### src/rtl/timer_phase_controller_if.sv
// Bundles the control, configuration, timer and status signals of timer_phase_controller.
// The master side drives commands and the timer tick; the slave side is the sequencer.
interface timer_phase_controller_if #(
  parameter int NUM_PHASES = 4,
  parameter int DUR_W      = 8
);
  localparam int PH_W = $clog2(NUM_PHASES);

  logic                  start;
  logic                  stop;
  logic                  hold;
  logic                  cfg_we;
  logic [PH_W-1:0]       cfg_addr;
  logic [DUR_W-1:0]      cfg_dur;
  logic                  tick;
  logic                  timer_en;
  logic                  timer_clr;
  logic [PH_W-1:0]       phase;
  logic [NUM_PHASES-1:0] phase_onehot;
  logic [DUR_W-1:0]      remaining;
  logic                  busy;
  logic                  phase_done;
  logic                  cycle_done;

  modport master (
    output start, stop, hold, cfg_we, cfg_addr, cfg_dur, tick,
    input  timer_en, timer_clr, phase, phase_onehot, remaining, busy,
           phase_done, cycle_done
  );

  modport slave (
    input  start, stop, hold, cfg_we, cfg_addr, cfg_dur, tick,
    output timer_en, timer_clr, phase, phase_onehot, remaining, busy,
           phase_done, cycle_done
  );
endinterface

### src/rtl/timer_phase_controller.sv
// Steps a shared prescaler timer through NUM_PHASES programmable phases, counting
// DUR timer ticks per phase and pulsing phase_done / cycle_done at the boundaries.
module timer_phase_controller #(
  parameter int NUM_PHASES  = 4,
  parameter int DUR_W       = 8,
  parameter int DEFAULT_DUR = 5,
  parameter int LOOP        = 1
) (
  input  logic                      clk,
  input  logic                      reset_n,
  timer_phase_controller_if.slave   bus
);
  localparam int PH_W = $clog2(NUM_PHASES);
  localparam logic [PH_W-1:0]  LAST_PHASE = PH_W'(NUM_PHASES - 1);
  localparam logic [PH_W-1:0]  PH_ONE     = PH_W'(1);
  localparam logic [DUR_W-1:0] DUR_ONE    = DUR_W'(1);
  localparam logic [DUR_W-1:0] DUR_RESET  = DUR_W'(DEFAULT_DUR);

  typedef enum logic [1:0] {IDLE, LOAD, RUN, HOLD} state_t;

  state_t           state;
  logic [PH_W-1:0]  phase_q;
  logic [DUR_W-1:0] remaining_q;
  logic             phase_done_q;
  logic             cycle_done_q;
  logic [DUR_W-1:0] dur_table [NUM_PHASES];
  logic [DUR_W-1:0] table_dur;
  logic [DUR_W-1:0] load_dur;

  // Writes may land at any time; a running phase only sees them on its next LOAD.
  always_ff @(posedge clk) begin
    if (!reset_n) begin
      for (int i = 0; i < NUM_PHASES; i++) begin
        dur_table[i] <= DUR_RESET;
      end
    end else if (bus.cfg_we && (int'(bus.cfg_addr) < NUM_PHASES)) begin
      dur_table[bus.cfg_addr] <= bus.cfg_dur;
    end
  end

  assign table_dur = dur_table[phase_q];
  assign load_dur  = (table_dur == '0) ? DUR_ONE : table_dur;

  always_ff @(posedge clk) begin
    if (!reset_n) begin
      state        <= IDLE;
      phase_q      <= '0;
      remaining_q  <= '0;
      phase_done_q <= 1'b0;
      cycle_done_q <= 1'b0;
    end else begin
      phase_done_q <= 1'b0;
      cycle_done_q <= 1'b0;
      // stop overrides everything, including a tick that would finish the phase.
      if (bus.stop) begin
        state       <= IDLE;
        phase_q     <= '0;
        remaining_q <= '0;
      end else begin
        case (state)
          IDLE: begin
            if (bus.start) begin
              state   <= LOAD;
              phase_q <= '0;
            end
          end
          LOAD: begin
            remaining_q <= load_dur;
            state       <= RUN;
          end
          RUN: begin
            if (bus.hold) begin
              state <= HOLD;
            end else if (bus.tick) begin
              if (remaining_q > DUR_ONE) begin
                remaining_q <= remaining_q - DUR_ONE;
              end else begin
                remaining_q  <= '0;
                phase_done_q <= 1'b1;
                if (phase_q != LAST_PHASE) begin
                  phase_q <= phase_q + PH_ONE;
                  state   <= LOAD;
                end else begin
                  cycle_done_q <= 1'b1;
                  if (LOOP != 0) begin
                    phase_q <= '0;
                    state   <= LOAD;
                  end else begin
                    state <= IDLE;
                  end
                end
              end
            end
          end
          HOLD: begin
            if (!bus.hold) begin
              state <= RUN;
            end
          end
          default: state <= IDLE;
        endcase
      end
    end
  end

  // HOLD leaves timer_clr low so the timer keeps its partial prescale count.
  assign bus.timer_en     = (state == RUN);
  assign bus.timer_clr    = (state == IDLE) || (state == LOAD);
  assign bus.busy         = (state != IDLE);
  assign bus.phase        = phase_q;
  assign bus.remaining    = remaining_q;
  assign bus.phase_done   = phase_done_q;
  assign bus.cycle_done   = cycle_done_q;
  assign bus.phase_onehot = (state == IDLE) ? '0 : (NUM_PHASES'(1) << phase_q);
endmodule

### src/flat_wrapper.sv
// flat-port wrapper written by rule: the top's interface ports become plain ports
module timer_phase_controller_flat 
#(
  parameter int NUM_PHASES  = 4,
  parameter int DUR_W       = 8,
  parameter int DEFAULT_DUR = 5,
  parameter int LOOP        = 1
)
  (clk, reset_n, bus_start, bus_stop, bus_hold, bus_cfg_we, bus_cfg_addr, bus_cfg_dur, bus_tick, bus_timer_en, bus_timer_clr, bus_phase, bus_phase_onehot, bus_remaining, bus_busy, bus_phase_done, bus_cycle_done);
  timer_phase_controller_if #(.NUM_PHASES(NUM_PHASES), .DUR_W(DUR_W)) bus_i ();
  input  logic clk;
  input  logic reset_n;
  input wire logic [$bits(bus_i.start)-1:0] bus_start;
  input wire logic [$bits(bus_i.stop)-1:0] bus_stop;
  input wire logic [$bits(bus_i.hold)-1:0] bus_hold;
  input wire logic [$bits(bus_i.cfg_we)-1:0] bus_cfg_we;
  input wire logic [$bits(bus_i.cfg_addr)-1:0] bus_cfg_addr;
  input wire logic [$bits(bus_i.cfg_dur)-1:0] bus_cfg_dur;
  input wire logic [$bits(bus_i.tick)-1:0] bus_tick;
  output wire logic [$bits(bus_i.timer_en)-1:0] bus_timer_en;
  output wire logic [$bits(bus_i.timer_clr)-1:0] bus_timer_clr;
  output wire logic [$bits(bus_i.phase)-1:0] bus_phase;
  output wire logic [$bits(bus_i.phase_onehot)-1:0] bus_phase_onehot;
  output wire logic [$bits(bus_i.remaining)-1:0] bus_remaining;
  output wire logic [$bits(bus_i.busy)-1:0] bus_busy;
  output wire logic [$bits(bus_i.phase_done)-1:0] bus_phase_done;
  output wire logic [$bits(bus_i.cycle_done)-1:0] bus_cycle_done;
  assign bus_i.start = bus_start;
  assign bus_i.stop = bus_stop;
  assign bus_i.hold = bus_hold;
  assign bus_i.cfg_we = bus_cfg_we;
  assign bus_i.cfg_addr = bus_cfg_addr;
  assign bus_i.cfg_dur = bus_cfg_dur;
  assign bus_i.tick = bus_tick;
  assign bus_timer_en = bus_i.timer_en;
  assign bus_timer_clr = bus_i.timer_clr;
  assign bus_phase = bus_i.phase;
  assign bus_phase_onehot = bus_i.phase_onehot;
  assign bus_remaining = bus_i.remaining;
  assign bus_busy = bus_i.busy;
  assign bus_phase_done = bus_i.phase_done;
  assign bus_cycle_done = bus_i.cycle_done;
  timer_phase_controller #(.NUM_PHASES(NUM_PHASES), .DUR_W(DUR_W), .DEFAULT_DUR(DEFAULT_DUR), .LOOP(LOOP)) u_core (.clk(clk), .reset_n(reset_n), .bus(bus_i));
endmodule
### config.mk
export PLATFORM = ihp-sg13g2
export DESIGN_NAME = timer_phase_controller_flat
export DESIGN_NICKNAME = d
export VERILOG_FILES = /design/src/rtl/timer_phase_controller_if.sv /design/src/rtl/timer_phase_controller.sv /design/src/flat_wrapper.sv
export SDC_FILE = /design/constraint.sdc
export NUM_CORES = 1
export LEC_CHECK = 0
export ABC_AREA = 0
export BUFFER_PORTS_ARGS = -buffer_cell sg13g2_buf_4
export CORE_UTILIZATION = 40
export CTS_CLUSTER_SIZE = 8
export DETAILED_ROUTE_END_ITERATION = 7
export GPL_TIMING_DRIVEN = 1
export SLEW_MARGIN = 30
export SYNTH_ARGS = -nofsm -noshare
export SYNTH_HDL_FRONTEND = slang
export SYNTH_SLANG_ARGS = --single-unit
export TNS_END_PERCENT = 5
### constraint.sdc
create_clock -name clk -period 1.6 [get_ports clk]
set_input_delay 0.24 -clock clk [delete_from_list [all_inputs] [get_ports clk]]
set_output_delay 0.24 -clock clk [all_outputs]
set_load 0.03 [all_outputs]
### ihp-sg13g2_excerpts/config.mk
# From ihp-sg13g2/config.mk (excerpt)
# The design's config.mk overrides what is set with ?=.
export DONT_USE_CELLS += \
sg13g2_lgcp_1 \
sg13g2_sighold \
sg13g2_slgcp_1 \
sg13g2_dfrbp_2
export IO_PLACER_V ?= Metal2
export IO_PLACER_H ?= Metal3
export MIN_ROUTING_LAYER    ?= Metal2
export MAX_ROUTING_LAYER    ?= Metal5
### ihp-sg13g2_excerpts/tech.lef
# From ihp-sg13g2/lef/sg13g2_tech.lef (excerpt)
LAYER Metal2
  TYPE ROUTING ;
  DIRECTION VERTICAL ;
  PITCH 0.48 ;
  WIDTH 0.20 ;
END Metal2
LAYER Metal3
  TYPE ROUTING ;
  DIRECTION HORIZONTAL ;
  PITCH 0.42 ;
  WIDTH 0.20 ;
END Metal3
LAYER Metal4
  TYPE ROUTING ;
  DIRECTION VERTICAL ;
  PITCH 0.48 ;
  WIDTH 0.20 ;
END Metal4
LAYER Metal5
  TYPE ROUTING ;
  DIRECTION HORIZONTAL ;
  PITCH 0.42 ;
  WIDTH 0.20 ;
END Metal5
# From ihp-sg13g2/lef/sg13g2_stdcell.lef (excerpt)
SITE CoreSite
  CLASS CORE ;
  SIZE 0.48 BY 3.78 ;
END CoreSite
### ihp-sg13g2_excerpts/setRC.tcl
# From ihp-sg13g2/setRC.tcl (excerpt)
# Resistance in kohm and capacitance in pF, per um of wire. Final timing uses extracted values instead.
set_layer_rc -layer Metal2 -resistance 2.53519E-03 -capacitance 1.69121E-04
set_layer_rc -layer Metal3 -resistance 1.54329E-03 -capacitance 1.82832E-04
set_layer_rc -layer Metal4 -resistance 6.31424E-04 -capacitance 1.66454E-04
set_layer_rc -layer Metal5 -resistance 6.84051E-04 -capacitance 8.57431E-05
set_wire_rc -signal -resistance 2.07259E-03 -capacitance 1.73072E-04
set_wire_rc -clock -resistance 2.48603E-03 -capacitance 1.44812E-04
### ihp-sg13g2_excerpts/cells.lib
/* An excerpt, not the whole library; the values are those that the flow read. Cells: for some kinds
   of gate, the type with the most total area after synthesis of the first run. Some cells of the
   worst setup path after layout of the first run are included. Delay tables are given for some arcs
   of that path, cut to the rows and columns near its slews and loads. Where several tables fit an
   arc's edges, the slowest sets its delay; tables that set no delay on this path are left out.
   Further tables are examples, with their first few index points only. Everything else is left out.
   */
/* ihp-sg13g2/lib/sg13g2_stdcell_typ_1p20V_25C.lib */
library (sg13g2_stdcell_typ_1p20V_25C) {
  delay_model : table_lookup;
  capacitive_load_unit (1,pf);
  leakage_power_unit : "1pW";
  time_unit : "1ns";
  voltage_unit : "1V";
  input_threshold_pct_fall : 50;
  input_threshold_pct_rise : 50;
  nom_temperature : 25;
  nom_voltage : 1.2;
  output_threshold_pct_fall : 50;
  output_threshold_pct_rise : 50;
  slew_lower_threshold_pct_fall : 20;
  slew_lower_threshold_pct_rise : 20;
  slew_upper_threshold_pct_fall : 80;
  slew_upper_threshold_pct_rise : 80;
  operating_conditions (sg13g2_stdcell_typ_1p20V_25C) {
    process : 1;
    temperature : 25;
    voltage : 1.2;
  }
  power_lut_template (POWER_7x7ds1) {
    variable_1 : input_transition_time;
    variable_2 : total_output_net_capacitance;
  }
  lu_table_template (TIMING_DELAY_7x7ds1) {
    variable_1 : input_net_transition;
    variable_2 : total_output_net_capacitance;
  }
  power_lut_template (passive_POWER_7x1ds1) {
    variable_1 : input_transition_time;
  }
  cell (sg13g2_a21oi_1) {
    area : 9.072;
    pin (Y) {
      direction : "output";
      function : "!((A1*A2)+B1)";
      max_capacitance : 0.3;
      timing () {
        related_pin : "A2";
        timing_sense : negative_unate;
        timing_type : combinational;
        cell_rise (TIMING_DELAY_7x7ds1) {
          index_1 ("0.0186, 0.0966");
          index_2 ("0.001, 0.0234, 0.039");
          values ( \
            "0.0549455, 0.186451, 0.276798", \
            "0.0831245, 0.219637, 0.310125" \
          );
        }
      }
    }
    pin (A1) {
      direction : "input";
      capacitance : 0.00301392;
      rise_capacitance : 0.00298592;
      fall_capacitance : 0.00304192;
    }
    pin (A2) {
      direction : "input";
      capacitance : 0.00304949;
      rise_capacitance : 0.00309582;
      fall_capacitance : 0.00300316;
    }
    pin (B1) {
      direction : "input";
      capacitance : 0.00287829;
      rise_capacitance : 0.0029488;
      fall_capacitance : 0.00280779;
    }
  }
  cell (sg13g2_dfrbpq_1) {
    area : 48.9888;
    cell_leakage_power : 510.516;
    pin (Q) {
      direction : "output";
      function : "IQ";
      max_capacitance : 0.3;
      timing () {
        related_pin : "CLK";
        timing_sense : non_unate;
        timing_type : rising_edge;
        cell_rise (TIMING_DELAY_7x7ds1) {
          index_1 ("0.0186, 0.0966");
          index_2 ("0.0234, 0.039, 0.0648");
          values ( \
            "0.221556, 0.264872, 0.336742", \
            "0.259702, 0.303134, 0.374646" \
          );
        }
      }
    }
    pin (CLK) {
      direction : "input";
      capacitance : 0.00276968;
      rise_capacitance : 0.00296935;
      fall_capacitance : 0.00253673;
      internal_power () {
        rise_power (passive_POWER_7x1ds1) {
          index_1 ("0.0186, 0.0966");
          values ( \
            "0.0110468, 0.0106605" \
          );
        }
      }
    }
    pin (D) {
      direction : "input";
      capacitance : 0.00141962;
      rise_capacitance : 0.00140953;
      fall_capacitance : 0.00142972;
    }
    pin (RESET_B) {
      direction : "input";
      capacitance : 0.00508666;
      rise_capacitance : 0.00509659;
      fall_capacitance : 0.00507838;
    }
    ff (IQ,IQN) {
      clear : "RESET_B'";
      clocked_on : "CLK";
      next_state : "D";
    }
  }
  cell (sg13g2_mux4_1) {
    area : 38.1024;
    cell_leakage_power : 464.975;
    pin (X) {
      direction : "output";
      function : "(A0*(!S0*!S1))+(A1*(S0*!S1))+(A2*(!S0*S1))+(A3*(S0*S1))";
      max_capacitance : 0.3;
      timing () {
        related_pin : "S0";
        timing_sense : negative_unate;
        timing_type : combinational;
        when : "(A2 * !A3 * S1)";
        cell_fall (TIMING_DELAY_7x7ds1) {
          index_1 ("0.0966, 0.174, 0.3294, 0.6408");
          index_2 ("0.001, 0.0234, 0.039");
          values ( \
            "0.234428, 0.315231, 0.355565", \
            "0.259685, 0.3404, 0.380296", \
            "0.296848, 0.377372, 0.417106", \
            "0.352369, 0.433161, 0.472763" \
          );
        }
      }
    }
    pin (A0) {
      direction : "input";
      capacitance : 0.0027824;
      rise_capacitance : 0.00282588;
      fall_capacitance : 0.00273892;
    }
    pin (A1) {
      direction : "input";
      capacitance : 0.00275974;
      rise_capacitance : 0.00280055;
      fall_capacitance : 0.00271894;
    }
    pin (A2) {
      direction : "input";
      capacitance : 0.00278105;
      rise_capacitance : 0.0028228;
      fall_capacitance : 0.0027393;
    }
    pin (A3) {
      direction : "input";
      capacitance : 0.00284281;
      rise_capacitance : 0.00288339;
      fall_capacitance : 0.00280222;
    }
    pin (S0) {
      direction : "input";
      capacitance : 0.00824878;
      rise_capacitance : 0.00983066;
      fall_capacitance : 0.0066669;
    }
    pin (S1) {
      direction : "input";
      capacitance : 0.00501805;
      rise_capacitance : 0.0050733;
      fall_capacitance : 0.0049628;
    }
  }
  cell (sg13g2_nand2_1) {
    area : 7.2576;
    cell_leakage_power : 81.2456;
    pin (Y) {
      direction : "output";
      function : "!(A*B)";
      max_capacitance : 0.3;
      internal_power () {
        related_pin : "B";
        rise_power (POWER_7x7ds1) {
          index_1 ("0.0186, 0.0966, 0.174");
          index_2 ("0.001, 0.0234");
          values ( \
            "0.00191815, 0.00206323", \
            "0.00176814, 0.00192937", \
            "0.00188254, 0.00186873" \
          );
        }
      }
    }
    pin (A) {
      direction : "input";
      capacitance : 0.00288593;
      rise_capacitance : 0.00292764;
      fall_capacitance : 0.00284422;
    }
    pin (B) {
      direction : "input";
      capacitance : 0.00297812;
      rise_capacitance : 0.00309603;
      fall_capacitance : 0.0028602;
    }
  }
  cell (sg13g2_nor4_2) {
    area : 21.7728;
    pin (Y) {
      direction : "output";
      function : "!(A+B+C+D)";
      max_capacitance : 0.6;
      timing () {
        related_pin : "B";
        timing_sense : negative_unate;
        timing_type : combinational;
        cell_rise (TIMING_DELAY_7x7ds1) {
          index_1 ("0.0186, 0.0966, 0.174");
          index_2 ("0.001, 0.0468");
          values ( \
            "0.106402, 0.381209", \
            "0.131772, 0.407908", \
            "0.148284, 0.429142" \
          );
        }
      }
    }
    pin (A) {
      direction : "input";
      capacitance : 0.00575888;
      rise_capacitance : 0.00569235;
      fall_capacitance : 0.0058254;
    }
    pin (B) {
      direction : "input";
      capacitance : 0.00571716;
      rise_capacitance : 0.00569981;
      fall_capacitance : 0.0057345;
    }
    pin (C) {
      direction : "input";
      capacitance : 0.00567206;
      rise_capacitance : 0.00570015;
      fall_capacitance : 0.00564397;
    }
    pin (D) {
      direction : "input";
      capacitance : 0.00553397;
      rise_capacitance : 0.00571868;
      fall_capacitance : 0.00534926;
    }
  }
  cell (sg13g2_o21ai_1) {
    area : 9.072;
    cell_leakage_power : 126.64;
    pin (Y) {
      direction : "output";
      function : "!((A1+A2)*B1)";
      max_capacitance : 0.3;
      timing () {
        related_pin : "A1";
        timing_sense : negative_unate;
        timing_type : combinational;
        cell_fall (TIMING_DELAY_7x7ds1) {
          index_1 ("0.0966, 0.174, 0.3294");
          index_2 ("0.001, 0.0234, 0.039");
          values ( \
            "0.0732122, 0.176555, 0.241735", \
            "0.089886, 0.206298, 0.274053", \
            "0.11147, 0.254549, 0.329951" \
          );
        }
      }
    }
    pin (A1) {
      direction : "input";
      capacitance : 0.00337155;
      rise_capacitance : 0.00346418;
      fall_capacitance : 0.00327892;
    }
    pin (A2) {
      direction : "input";
      capacitance : 0.0033406;
      rise_capacitance : 0.00352754;
      fall_capacitance : 0.00315366;
    }
    pin (B1) {
      direction : "input";
      capacitance : 0.00320963;
      rise_capacitance : 0.00329962;
      fall_capacitance : 0.00311964;
    }
  }
  cell (sg13g2_or4_1) {
    area : 14.5152;
    pin (X) {
      direction : "output";
      function : "(A+B+C+D)";
      max_capacitance : 0.3;
      timing () {
        related_pin : "A";
        timing_sense : positive_unate;
        timing_type : combinational;
        cell_fall (TIMING_DELAY_7x7ds1) {
          index_1 ("0.0186, 0.0966");
          index_2 ("0.001, 0.0234");
          values ( \
            "0.186325, 0.273292", \
            "0.21251, 0.299456" \
          );
        }
      }
    }
    pin (A) {
      direction : "input";
      capacitance : 0.00258785;
      rise_capacitance : 0.00260102;
      fall_capacitance : 0.00257468;
    }
    pin (B) {
      direction : "input";
      capacitance : 0.00249715;
      rise_capacitance : 0.00253225;
      fall_capacitance : 0.00246206;
    }
    pin (C) {
      direction : "input";
      capacitance : 0.00246439;
      rise_capacitance : 0.00251537;
      fall_capacitance : 0.00241342;
    }
    pin (D) {
      direction : "input";
      capacitance : 0.00238229;
      rise_capacitance : 0.00248657;
      fall_capacitance : 0.00227801;
    }
  }
}
### Word level (Yosys, flattened, before mapping)

Memory sizes are Yosys's and may differ from the RTL's. A register that Yosys moved wholly into a read port is not among the register bits.
Index checks and enable logic that the tools add are counted.

| operators by class | value |
|---|---|
| $add $sub $neg | 2 |
| $mul | 0 |
| divide/modulo/power cells | 0 |
| order comparisons | 1 |
| equal/unequal tests | 11 |
| shift-type cells | 1 |
| muxes and demuxes | 29 |
| bitwise operators | 3 |
| reductions and logical operators | 13 |

Operators with widths:

| kind | count |
|---|---|
| $mux W8 | 5 |
| $mux W2 | 13 |
| $pmux W8 S2 | 1 |
| $ne A2 B2 Y1 const B | 6 |
| $gt A8 B1 Y1 const B | 1 |
| $logic_not A8 Y1 | 1 |
| $pmux W2 S4 | 1 |
| $reduce_or A8 Y1 | 1 |
| $sub A8 B1 Y8 const B | 1 |
| $mux W1 | 7 |
| $ne A3 B3 Y1 const B | 2 |
| $reduce_bool A2 Y1 | 3 |
| $reduce_or A6 Y1 | 1 |
| $reduce_and A5 Y1 | 1 |
| $reduce_or A5 Y1 | 1 |
| $eq A2 B2 Y1 const B | 2 |
| $mux W4 | 1 |
| $pmux W2 S2 | 1 |
| $reduce_and A4 Y1 | 1 |
| $shl A1 B2 Y4 const A | 1 |
| $not A1 Y1 | 3 |
| $reduce_and A3 Y1 | 1 |
| $add A2 B1 Y2 const B | 1 |
| $eq A2 B1 Y1 const B | 1 |
| other kinds (3) | 3 |

| storage, ports and cells | value |
|---|---|
| flip-flop bits (word level) | 14 |
| latch bits | 0 |
| bits in writable memories | 32 |
| ROM bits | 0 |
| bits of input ports | 17 |
| output and inout bits | 19 |
| word-level logic and storage cells | 66 |
| memories | 1 |

Memories:

| name | depth | width | rd ports | clocked after Yosys merged registers in | write ports | line | text |
|---|---|---|---|---|---|---|---|
| u_core.dur_table | 4 | 8 | 1 | 1 | 4 | timer_phase_controller.sv:26 | `logic [DUR_W-1:0] dur_table [NUM_PHASES];` |

### Longest topological paths before layout

Gate-level depths: netlist of the first run.

| logic depth | value |
|---|---|
| depth after elaboration | 8 |
| gate-level depth with buffers | 6 |

### Worst setup path after synthesis of the first run

Ideal clock, no wire load.

| timing | value |
|---|---|
| path type | flip-flop to flip-flop |
| from | reg with a tool-made name |
| to | reg u_core.remaining_q[0], in the netlist u_core.bus.remaining[0] |
| library setup time | 0.126 ns |
| arrival | 1.012 ns |
| required time | 1.474 ns |
| slack | 0.462 ns |
| cell stages (with the launch flop) | 7 |
| buffers on the path | 1 |
| path through | dfrbpq_1 buf_16 mux4_1 or4_1 nor4_2 o21ai_1 a21oi_1 |

RTL lines:

| element | line | text |
|---|---|---|
| end signal, assigned | timer_phase_controller.sv:68 | `remaining_q <= load_dur;` |
| end signal, assigned | timer_phase_controller.sv:76 | `remaining_q <= remaining_q - DUR_ONE;` |
| end, declared | timer_phase_controller.sv:23 | `logic [DUR_W-1:0] remaining_q;` |

### Use of the excerpt's cells after synthesis of the first run

Instances and area:

| library cell | count | area (µm²) |
|---|---|---|
| dfrbpq_1 | 48 | 2351.5 |
| nand2_1 | 49 | 355.6 |
| mux4_1 | 8 | 304.8 |
| o21ai_1 | 29 | 263.1 |
| a21oi_1 | 14 | 127.0 |
| nor4_2 | 2 | 43.5 |
| or4_1 | 1 | 14.5 |
| other types (20) | 98 | 1024.9 |
| all cells | 249 | 4485.0 |

### Worst setup path after layout of the first run, arc by arc

With extracted wires. A load is pins plus wire; the timer also models wire resistance, so a delay can differ from the table's value at that load.

| start of the path | value |
|---|---|
| path type | flip-flop to flip-flop |
| launch clock arrival | 0.2290 ns |

Arcs:

| library cell | arc | transitions | input wire delay (ns) | input transition (ns) | fanout | output load (pF) | cell delay (ns) |
|---|---|---|---|---|---|---|---|
| dfrbpq_1 | CLK->Q | rise->rise | 0.0000 | 0.0426 | 5 | 0.0512 | 0.3098 |
| mux4_1 | S0->X | rise->fall | 0.0007 | 0.2120 | 2 | 0.0138 | 0.3148 |
| or4_1 | A->X | fall->fall | 0.0002 | 0.0735 | 1 | 0.0100 | 0.2396 |
| nor4_2 | B->Y | fall->rise | 0.0001 | 0.0627 | 1 | 0.0045 | 0.1420 |
| o21ai_1 | A1->Y | rise->fall | 0.0000 | 0.1041 | 1 | 0.0041 | 0.0894 |
| a21oi_1 | A2->Y | fall->rise | 0.0000 | 0.0652 | 1 | 0.0019 | 0.0769 |

| end of the path | value |
|---|---|
| arrival | 1.4026 ns |
| required time | 1.7102 ns |
| slack | 0.3075 ns |

==> results by group, run 1 <==
Run status
  • Status: complete, no violations

Timing
  • Count of pins over their slew limit: 0
  • Worst slew margin: 88.3%
  • Hold_ws: 171 ps
  • Crit path time final: 1290 ps
  • Fmax: 0.774 GHz
  • Worst slew pin tran: 294 ps
  • Worst Skew: 4.60 ps
  • RSZ-0062 raised after global routing: false
  • Max-fanout violation count: 0
  • Setup Total Neg Slack: 0 ps
  • Tcrit/Tclk final: 80.8%
  • Setup violations, final: 0
  • Fin. Hold Viols: 0

Floorplan
  • Io pins: 36
  • Initial Utilization: 41.6%
  • Die Wd: 141 um
  • # Taps: 0
  • # rows: 27
  • Die H: 141 um
  • Die ar.: 19900 sq um
  • Core Area: 10800 sq um

Worst setup path
  • Worst EP required: 1710 ps
  • Startpoint class of the critical path: flip-flop
  • FF-to-FF End: u_core.bus.remaining[0]
  • FF-to-FF path depth: 5
  • Slowest stage delay, CP: 310 ps
  • Buf+Inv Stages, Crit Path: 0
  • CP top delay family: simple AND/OR/NAND/NOR gates
  • R2r setup slk: 310 ps
  • Crit path cell chain: mux4_1 > or4_1 > nor4_2 > o21ai_1 > a21oi_1
  • Worst Path Max Fanout: 5
  • Data arrival time of the worst path: 1400 ps
  • Worst setup EP type: flip-flop
  • Critical path depth: 5
  • Crit-path slowest cell: dfrbpq_1
  • Crit Path Class: flip-flop to flip-flop

Logic synthesis
  • XOR/XNOR Fraction of Synth Area: 0%
  • Multiplexer share of the synthesized area: 11.7%
  • Netlist cell types: 27
  • Simple-gate share of the synthesized area: 20.9%
  • Synthesis Warnings: 1
  • Sequential fraction of the synthesis area: 52.4%
  • Seq cells post-synth: 48
  • Syn_area_per_cell: 18.0 sq um
  • Synth Instances: 249
  • Post-synthesis compound-gate area fraction: 10.8%
  • Synth Cell Area: 4490 sq um
  • Largest family of logic cells by synthesized area: simple AND/OR/NAND/NOR gates

CTS
  • Clock Sinks: 48
  • Post-CTS setup buffer count: 0
  • H-tree depth: 3
  • Clock latency on the worst-skew pair: 230 ps
  • Post-CTS sizing: 0
  • Clock-pin slew on the worst setup and hold paths: 50 ps
  • Total CTS buffers: 9
  • CTS tree: done
  • Root Buffer: buf_4
  • CTS max path bufs: 2
  • CTS hold repair buffers: 0

Place
  • GP Congestion: 0.482
  • Placed Cells: 332
  • Port bufs: 35
  • Hpwl dp: 6.18 mm

Pwr
  • Sequential power share: 72.9%
  • Lkg Pwr: 356 nW
  • P_sw: 0.353 mW
  • Max IR drop VDD: 0.00307 V
  • Int Power: 1.91 mW
  • Clock power frac: 20.4%
  • Power density cells: 416 nW/um^2
  • Final Total Pwr: 2.26 mW
  • Combinational fraction of design power: 6.7%
  • Switch share: 15.6%

Final layout
  • Fin cells: 341
  • Share of cells above drive strength 1: 15.0%
  • Area growth syn-to-layout: 21.1%
  • Fill count: 640
  • Multi-input gate area: 1940 sq um
  • Storage element area: 2350 sq um
  • ANT cells: 0
  • Fin nets: 360

Drt
  • Drt first pass iters: 4
  • DRC: 0
  • Mean routed wirelength per cell: 23.2 um
  • Initial drt markers: 104
  • Final wirelength: 7.92 mm
  • Vias per cell: 5.71
  • ANT nets after route: 0
  • Via count: 1948

Global routing
  • GRT Total Usage: 5.71%
  • GR Overflow Total: 0
  • First-pass GRT wire length: 12.7 mm
  • Vias in the first global route: 2070
  • Initial antenna violation count: 0
  • Pin count of the biggest net entering global routing: 9

Min path
  • Worst hold stages: 3
  • Hold_sp: bus_cfg_dur[7]
  • Hold EP: u_core.dur_table[2][7]
  • HP Class: input pin to flip-flop

Flow run
  • Max_cap viols: 0
## per-stage QoR
| stage | utilization [%] | setup slack (ps) | instance area (sq um) |
|---|---|---|---|
| CTS | 50.4 | 293 | 5430 |
| floorplan | - | 462 | 4830 |
| global placement | 49.2 | 327 | 5300 |
| finish | 50.4 | 308 | 5430 |
| detailed placement | 49.2 | 310 | 5300 |
| global route | 50.4 | 229 | 5430 |
## tightest hold or removal path, stage by stage
cell and delay (ps):
buf_4 60, nand2_1 30, o21ai_1 40
## flip-flops by register name, indices dropped and copies added, names as in the netlist, named ones only
signal                 count
u_core.bus.phase_done      1
u_core.dur_table          32
u_core.state               2
u_core.bus.cycle_done      1
u_core.bus.phase           2
u_core.bus.remaining       8
## layout make-up
type	instances	share of cell area, %
Sequential cell	48	43.3
Tie cell	48	6.41
Inverter	11	1.14
Multi-Input combinational cell	178	35.8
Clock buffer	9	2.41
Timing Repair Buffer	47	11.0
## worst max path at each step
stage / from / slack (ps) / to
floorplan: flip-flop / 460 / u_core.bus.remaining[0]
CTS: flip-flop / 290 / u_core.bus.remaining[0]
global route: flip-flop / 230 / u_core.bus.remaining[0]
global placement: flip-flop / 330 / u_core.bus.remaining[0]
finish: flip-flop / 310 / u_core.bus.remaining[0]
detailed placement: flip-flop / 310 / u_core.bus.remaining[0]
## power groups by stage
| stage | clock (mW) | combinational, mW | sequential (mW) |
|---|---|---|---|
| 2_1_floorplan | 0 | 0.0929 | 1.66 |
| 3_3_place_gp | 0 | 0.149 | 1.67 |
| 3_5_place_dp | 0 | 0.150 | 1.67 |
| 4_1_cts | 0.478 | 0.151 | 1.65 |
| 5_1_grt | 0.518 | 0.169 | 1.65 |
| 6_report | 0.461 | 0.152 | 1.65 |
## layout by cell type (no fill, tap or decap)
cell	Yosys	layout
nand3_1	3	3
tiehi	1	48
nor2b_2	1	1
buf_1	8	12
or4_1	1	1
mux4_1	8	8
nor2_1	10	10
and2_1	7	7
dfrbpq_1	48	48
nor4_2	2	2
or3_1	2	2
nand4_1	2	2
inv_2	1	1
nor3_1	8	8
a21o_1	3	3
o21ai_1	29	29
nor2b_1	6	6
nand2b_1	11	11
nand2_1	49	49
nand3b_1	2	2
nor3_2	3	3
inv_1	10	10
mux2_1	12	12
a22oi_1	5	5
buf_4	0	44
a21oi_1	14	14
## Yosys cell counts
master / count / area (sq um)
a21o_1: 3 / 38.1
a21oi_1: 14 / 127
a22oi_1: 5 / 54.2
and2_1: 7 / 63.5
buf_1: 8 / 58.1
buf_16: 1 / 45.4
buf_2: 2 / 18.1
dfrbpq_1: 48 / 2350
inv_1: 10 / 54.4
inv_2: 1 / 7.26
mux2_1: 12 / 218
mux4_1: 8 / 305
nand2_1: 49 / 356
nand2b_1: 11 / 99.8
nand3_1: 3 / 27.2
nand3b_1: 2 / 25.4
nand4_1: 2 / 21.8
nor2_1: 10 / 72.6
nor2b_1: 6 / 54.4
nor2b_2: 1 / 12.7
nor3_1: 8 / 72.6
nor3_2: 3 / 49.0
nor4_2: 2 / 43.5
o21ai_1: 29 / 263
or3_1: 2 / 25.4
or4_1: 1 / 14.5
tiehi: 1 / 7.26
## cell families after synthesis
family | Yosys count
compound gates | 51
buf+inv | 22
flops | 48
mux | 20
other cells | 1
simple gates | 107
## layer usage
| layer | up-vias | GRT usage [%] | wire (um) |
|---|---|---|---|
| Metal1 | 1046 | - | - |
| Metal4 | 0 | 0.0937 | 112 |
| Metal5 | - | 0 | 0 |
| Metal2 | 876 | 13.7 | 3930 |
| Metal3 | 26 | 9.47 | 3880 |
Power figures use the tool's default switching activity.
==> run 2: changes to the inputs <==
clock period = 1.3 ns   (was 1.6 ns; I/O delays follow)
==> run 2 against run 1 <==
Effect of this change: register-to-register slack worse by 190 ps; flip-flop and latch count stayed put; combinational power is 26% higher; sequential share of layout area is 0.55 points lower; total power is 23% higher; hold slack worse by 42 ps; design area is 1.4% higher; first-iteration DRC count is 15% higher; sequential power is 23% higher; via count is 1.3% higher; routed wire length is 0.67% lower; maximum frequency is 9.8% higher.
==> results by group, run 2 (synthesized netlist as in run 1, its figures left out) <==
Global routing
  • GRT Total Usage: 5.79%
  • GR Overflow Total: 0
  • Initial antenna violation count: 0
  • First-pass GRT wire length: 12.8 mm
  • Vias in the first global route: 2095
  • Pin count of the biggest net entering global routing: 9

Timing
  • Worst slew margin: 87.6%
  • Setup Total Neg Slack: 0 ps
  • Count of pins over their slew limit: 0
  • Tcrit/Tclk final: 90.6%
  • RSZ-0062 raised after global routing: false
  • Crit path time final: 1180 ps
  • Max-fanout violation count: 0
  • Setup violations, final: 0
  • Final Worst Setup Slack: 122 ps
  • Hold_ws: 129 ps
  • Fin. Hold Viols: 0
  • Worst Skew: 4.14 ps
  • Worst slew pin tran: 312 ps
  • Fmax: 0.849 GHz

Drt
  • ANT nets after route: 0
  • Metal4 WL: 91 um
  • Drt first pass iters: 4
  • Metal3 wire len: 3.83 mm
  • Final wirelength: 7.87 mm
  • Mean routed wirelength per cell: 22.6 um
  • Vias per cell: 5.65
  • Via count: 1973
  • Metal2 wire length: 3.95 mm
  • Initial drt markers: 120
  • DRC: 0

CTS
  • CTS tree: done
  • CTS max path bufs: 2
  • Post-CTS setup buffer count: 0
  • Clock latency on the worst-skew pair: 240 ps
  • Total CTS buffers: 9
  • Clock-pin slew on the worst setup and hold paths: 50 ps
  • CTS hold repair buffers: 0
  • Root Buffer: buf_4
  • Clock Sinks: 48
  • H-tree depth: 3

Pwr
  • Final Total Pwr: 2.78 mW
  • Int Power: 2.35 mW
  • Switch share: 15.4%
  • P_sw: 0.428 mW
  • Clock power frac: 20.2%
  • Combinational fraction of design power: 6.9%
  • Power density cells: 505 nW/um^2
  • Sequential power share: 72.9%
  • Max IR drop VDD: 0.00428 V
  • Lkg Pwr: 352 nW

Floorplan
  • Die Wd: 141 um
  • # rows: 27
  • Io pins: 36
  • Die ar.: 19900 sq um
  • Core Area: 10800 sq um
  • Die H: 141 um
  • Initial Utilization: 41.6%
  • # Taps: 0

Worst setup path
  • Data arrival time of the worst path: 1280 ps
  • Worst EP required: 1410 ps
  • FF-to-FF End: u_core.bus.remaining[0]
  • Worst setup EP type: flip-flop
  • Crit path cell chain: mux4_1 > or4_1 > nor4_2 > o21ai_1 > a21oi_1
  • Worst Path Max Fanout: 5
  • FF-to-FF path depth: 5
  • Crit-path slowest cell: mux4_1
  • Slowest stage delay, CP: 260 ps
  • Crit Path Class: flip-flop to flip-flop
  • R2r setup slk: 120 ps
  • Startpoint class of the critical path: flip-flop

Final layout
  • Area growth syn-to-layout: 22.7%
  • Most frequent cells in the layout: nand2_1, tiehi, dfrbpq_1, buf_4, o21ai_1
  • Fin nets: 368
  • Design Area, Final: 5500 sq um
  • Reg with most FFs: u_core.dur_table
  • Fin cells: 349
  • ANT cells: 0
  • Commonest non-fill, non-tap cell in the layout: nand2_1
  • Max FFs per register: 32
  • Utilization after layout: 51.1%
  • Share of cells above drive strength 1: 16.3%

Min path
  • Worst hold stages: 3
  • Hold_sp: bus_cfg_dur[4]
  • HP Class: input pin to flip-flop
  • Hold EP: u_core.dur_table[2][4]

Run status
  • Status: complete, no violations

Place
  • Placed cell area: 5360 sq um
  • GP Congestion: 0.478
  • Placed Cells: 340
  • Pre-CTS setup slack: 33.3 ps
  • Hpwl dp: 6.23 mm
  • Port bufs: 35

Flow run
  • Max_cap viols: 0
-- run 2: how the worst max path moves through the flow --
stage | from | endpoint | slack [ps]
2_1_floorplan | flip-flop | u_core.bus.remaining[0] | 160
3_3_place_gp | flip-flop | u_core.bus.remaining[0] | 80
3_5_place_dp | flip-flop | u_core.bus.remaining[0] | 30
4_1_cts | flip-flop | u_core.bus.remaining[0] | 10
5_1_grt | u_core.state[0] | u_core.bus.remaining[7] | 40
6_report | flip-flop | u_core.bus.remaining[0] | 120
-- run 2: cell type report --
cell class	count	area [sq um]
Inverter	11	61.7
Tie cell	48	348
Sequential cell	48	2350
Fill cell	631	5270
Clock buffer	9	131
Multi-Input combinational cell	178	1950
Timing Repair Buffer	55	660
-- run 2: power groups by stage --
| stage | Sequential, mW | Clock (mW) | Combinational (mW) |
|---|---|---|---|
| after floorplan | 2.05 | 0 | 0.114 |
| after global placement | 2.05 | 0 | 0.186 |
| after detailed placement | 2.05 | 0 | 0.189 |
| after CTS | 2.03 | 0.578 | 0.190 |
| after global routing | 2.03 | 0.631 | 0.213 |
| final | 2.03 | 0.561 | 0.191 |
-- run 2: critical path: cells and delay by family (launching register included) --
kind	cells	cell delay, ps
DFF	1	250
and+or+nand+nor	2	370
muxes	1	260
AOI/OAI and AO/OA	2	170
-- run 2: timing repair --
item	CTS	global route
resized for setup	0	3
setup endpoints to repair	0	6
endpoints found under the hold margin	0	0
-- run 2: routing by layer --
| layer | part of all wire, % | up-vias | track usage, % |
|---|---|---|---|
| Metal5 | 0.064 | - | 0 |
| Metal4 | 1.2 | 2 | 0 |
| Metal3 | 49 | 23 | 9.79 |
| Metal2 | 50 | 887 | 13.8 |
| Metal1 | - | 1061 | - |
==> run 3: changes to the inputs <==
BUFFER_PORTS_ARGS = not set   (was -buffer_cell sg13g2_buf_4)
DONT_BUFFER_PORTS = 1   (was not set)
==> run 3 against run 2 <==
Effect of this change: non-clock buffer count is 29 lower; sequential share of layout area is 4.0 points higher; maximum frequency is 0.87% lower; clock-buffer cell count stayed put; clock power is 1% higher; critical path depth stayed put; core utilization is 4.4 points lower; sequential power hardly changed; setup slack worse by 10 ps; hold slack worse by 100 ps; first-iteration DRC count is 35% lower.
==> results by group, run 3 (synthesized netlist as in run 1, its figures left out) <==
Final layout
  • Max FFs per register: 32
  • Fill count: 672
  • Area growth syn-to-layout: 12.2%
  • Storage element area: 2350 sq um
  • Commonest non-fill, non-tap cell in the layout: nand2_1
  • Fin cells: 320
  • ANT cells: 0
  • Reg with most FFs: u_core.dur_table
  • Design Area, Final: 5030 sq um
  • Fin nets: 339
  • Most frequent cells in the layout: nand2_1, tiehi, dfrbpq_1, o21ai_1, buf_1
  • Share of cells above drive strength 1: 6.56%
  • Multi-input gate area: 1940 sq um

Min path
  • Worst hold stages: 1
  • HP Class: input pin to flip-flop

CTS
  • CTS tree: done
  • Clock-pin slew on the worst setup and hold paths: 50 ps
  • CTS max path bufs: 2
  • Clock latency on the worst-skew pair: 230 ps
  • H-tree depth: 3
  • Total CTS buffers: 9
  • Post-CTS setup buffer count: 0
  • Clock Sinks: 48
  • Root Buffer: buf_4

Place
  • GP Congestion: 0.488
  • Placed cell area: 4900 sq um
  • Port bufs: 0
  • Placed Cells: 311
  • Hpwl dp: 5.96 mm

Global routing
  • GR Overflow Total: 0
  • Initial antenna violation count: 0
  • Vias in the first global route: 1926
  • First-pass GRT wire length: 12.1 mm
  • Pin count of the biggest net entering global routing: 35
  • GRT Total Usage: 5.53%

Worst setup path
  • Worst EP required: 1410 ps
  • Crit Path Class: flip-flop to flip-flop
  • FF-to-FF path depth: 5
  • Worst Path Max Fanout: 5
  • Startpoint class of the critical path: flip-flop
  • Worst setup EP type: flip-flop
  • Data arrival time of the worst path: 1300 ps

Floorplan
  • Die Wd: 141 um
  • Io pins: 36
  • Core Area: 10800 sq um
  • Die H: 141 um
  • # rows: 27
  • Die ar.: 19900 sq um
  • # Taps: 0
  • Initial Utilization: 41.6%

Drt
  • Via count: 1830
  • Vias per cell: 5.72
  • Final wirelength: 7.61 mm
  • DRC: 0
  • Mean routed wirelength per cell: 23.8 um
  • Drt first pass iters: 4
  • Initial drt markers: 78
  • ANT nets after route: 0

Timing
  • Fmax: 0.842 GHz
  • Fin. Hold Viols: 0
  • Worst Skew: 4.36 ps
  • RSZ-0062 raised after global routing: false
  • Max-fanout violation count: 0
  • Tcrit/Tclk final: 91.4%
  • Crit path time final: 1190 ps
  • Setup violations, final: 0
  • Setup Total Neg Slack: 0 ps
  • Count of pins over their slew limit: 0
  • Worst slew margin: 81.4%
  • Worst slew pin tran: 466 ps

Pwr
  • Final Total Pwr: 2.73 mW
  • Max IR drop VDD: 0.00549 V
  • Power density cells: 542 nW/um^2
  • Lkg Pwr: 370 nW

Flow run
  • Max_cap viols: 0

Run status
  • Status: complete, no violations
==> run 3: path summary, 6_finish.rpt <==
path | startpoint | endpoint | slack [ps]
worst min register to register | u_core.dur_table[1][7] | u_core.dur_table[1][7] | 300
worst max register to register | flip-flop | u_core.bus.remaining[0] | 110
worst max-delay path | flip-flop | u_core.bus.remaining[0] | 110
worst min-delay path | reset_n | u_core.dur_table[3][2] | 30
==> run 3: critical path, stage by stage (launching register included) <==
cell and delay (ps):
dfrbpq_2 250, mux4_1 270, or4_1 230, nor4_2 140
o21ai_1 90, a21oi_1 80
==> run 3: repair_timing <==
action                                  4_1_cts  5_1_grt
endpoints found under the setup margin        0        1
resized for setup                             0        1
hold buffers                                  0        0
==> run 3: layout make-up <==
class | count | area share (%)
Clock buffer | 9 | 2.60
Inverter | 11 | 1.23
Multi-Input combinational cell | 178 | 38.6
Sequential cell | 48 | 46.8
Tie cell | 48 | 6.92
Timing Repair Buffer | 26 | 3.89
==> run 3: metrics by stage <==
step                worst slack [ps]  hold WS [ps]  utilization [%]
global placement                83.5           281             45.5
global route                    8.74          12.7             46.7
detailed placement              51.8           281             45.5
finish                           112          29.2             46.7
floorplan                        162           272                -
CTS                             38.1          28.5             46.7
==> run 3: report_power, final <==
part	internal, mW	switching, mW	total (mW)
clock network	0.255	0.313	0.568
registers	2.01	0.0161	2.02
logic	0.0533	0.0819	0.135
total	2.32	0.411	2.73
==> run 3: routing by layer <==
metal	routed length [um]	track usage, %	up-vias	share of wire (%)
Metal5	0	0	-	0
Metal4	110	0	0	1.4
Metal3	3790	9.76	23	50
Metal2	3710	12.6	806	49
Metal1	-	-	1001	-
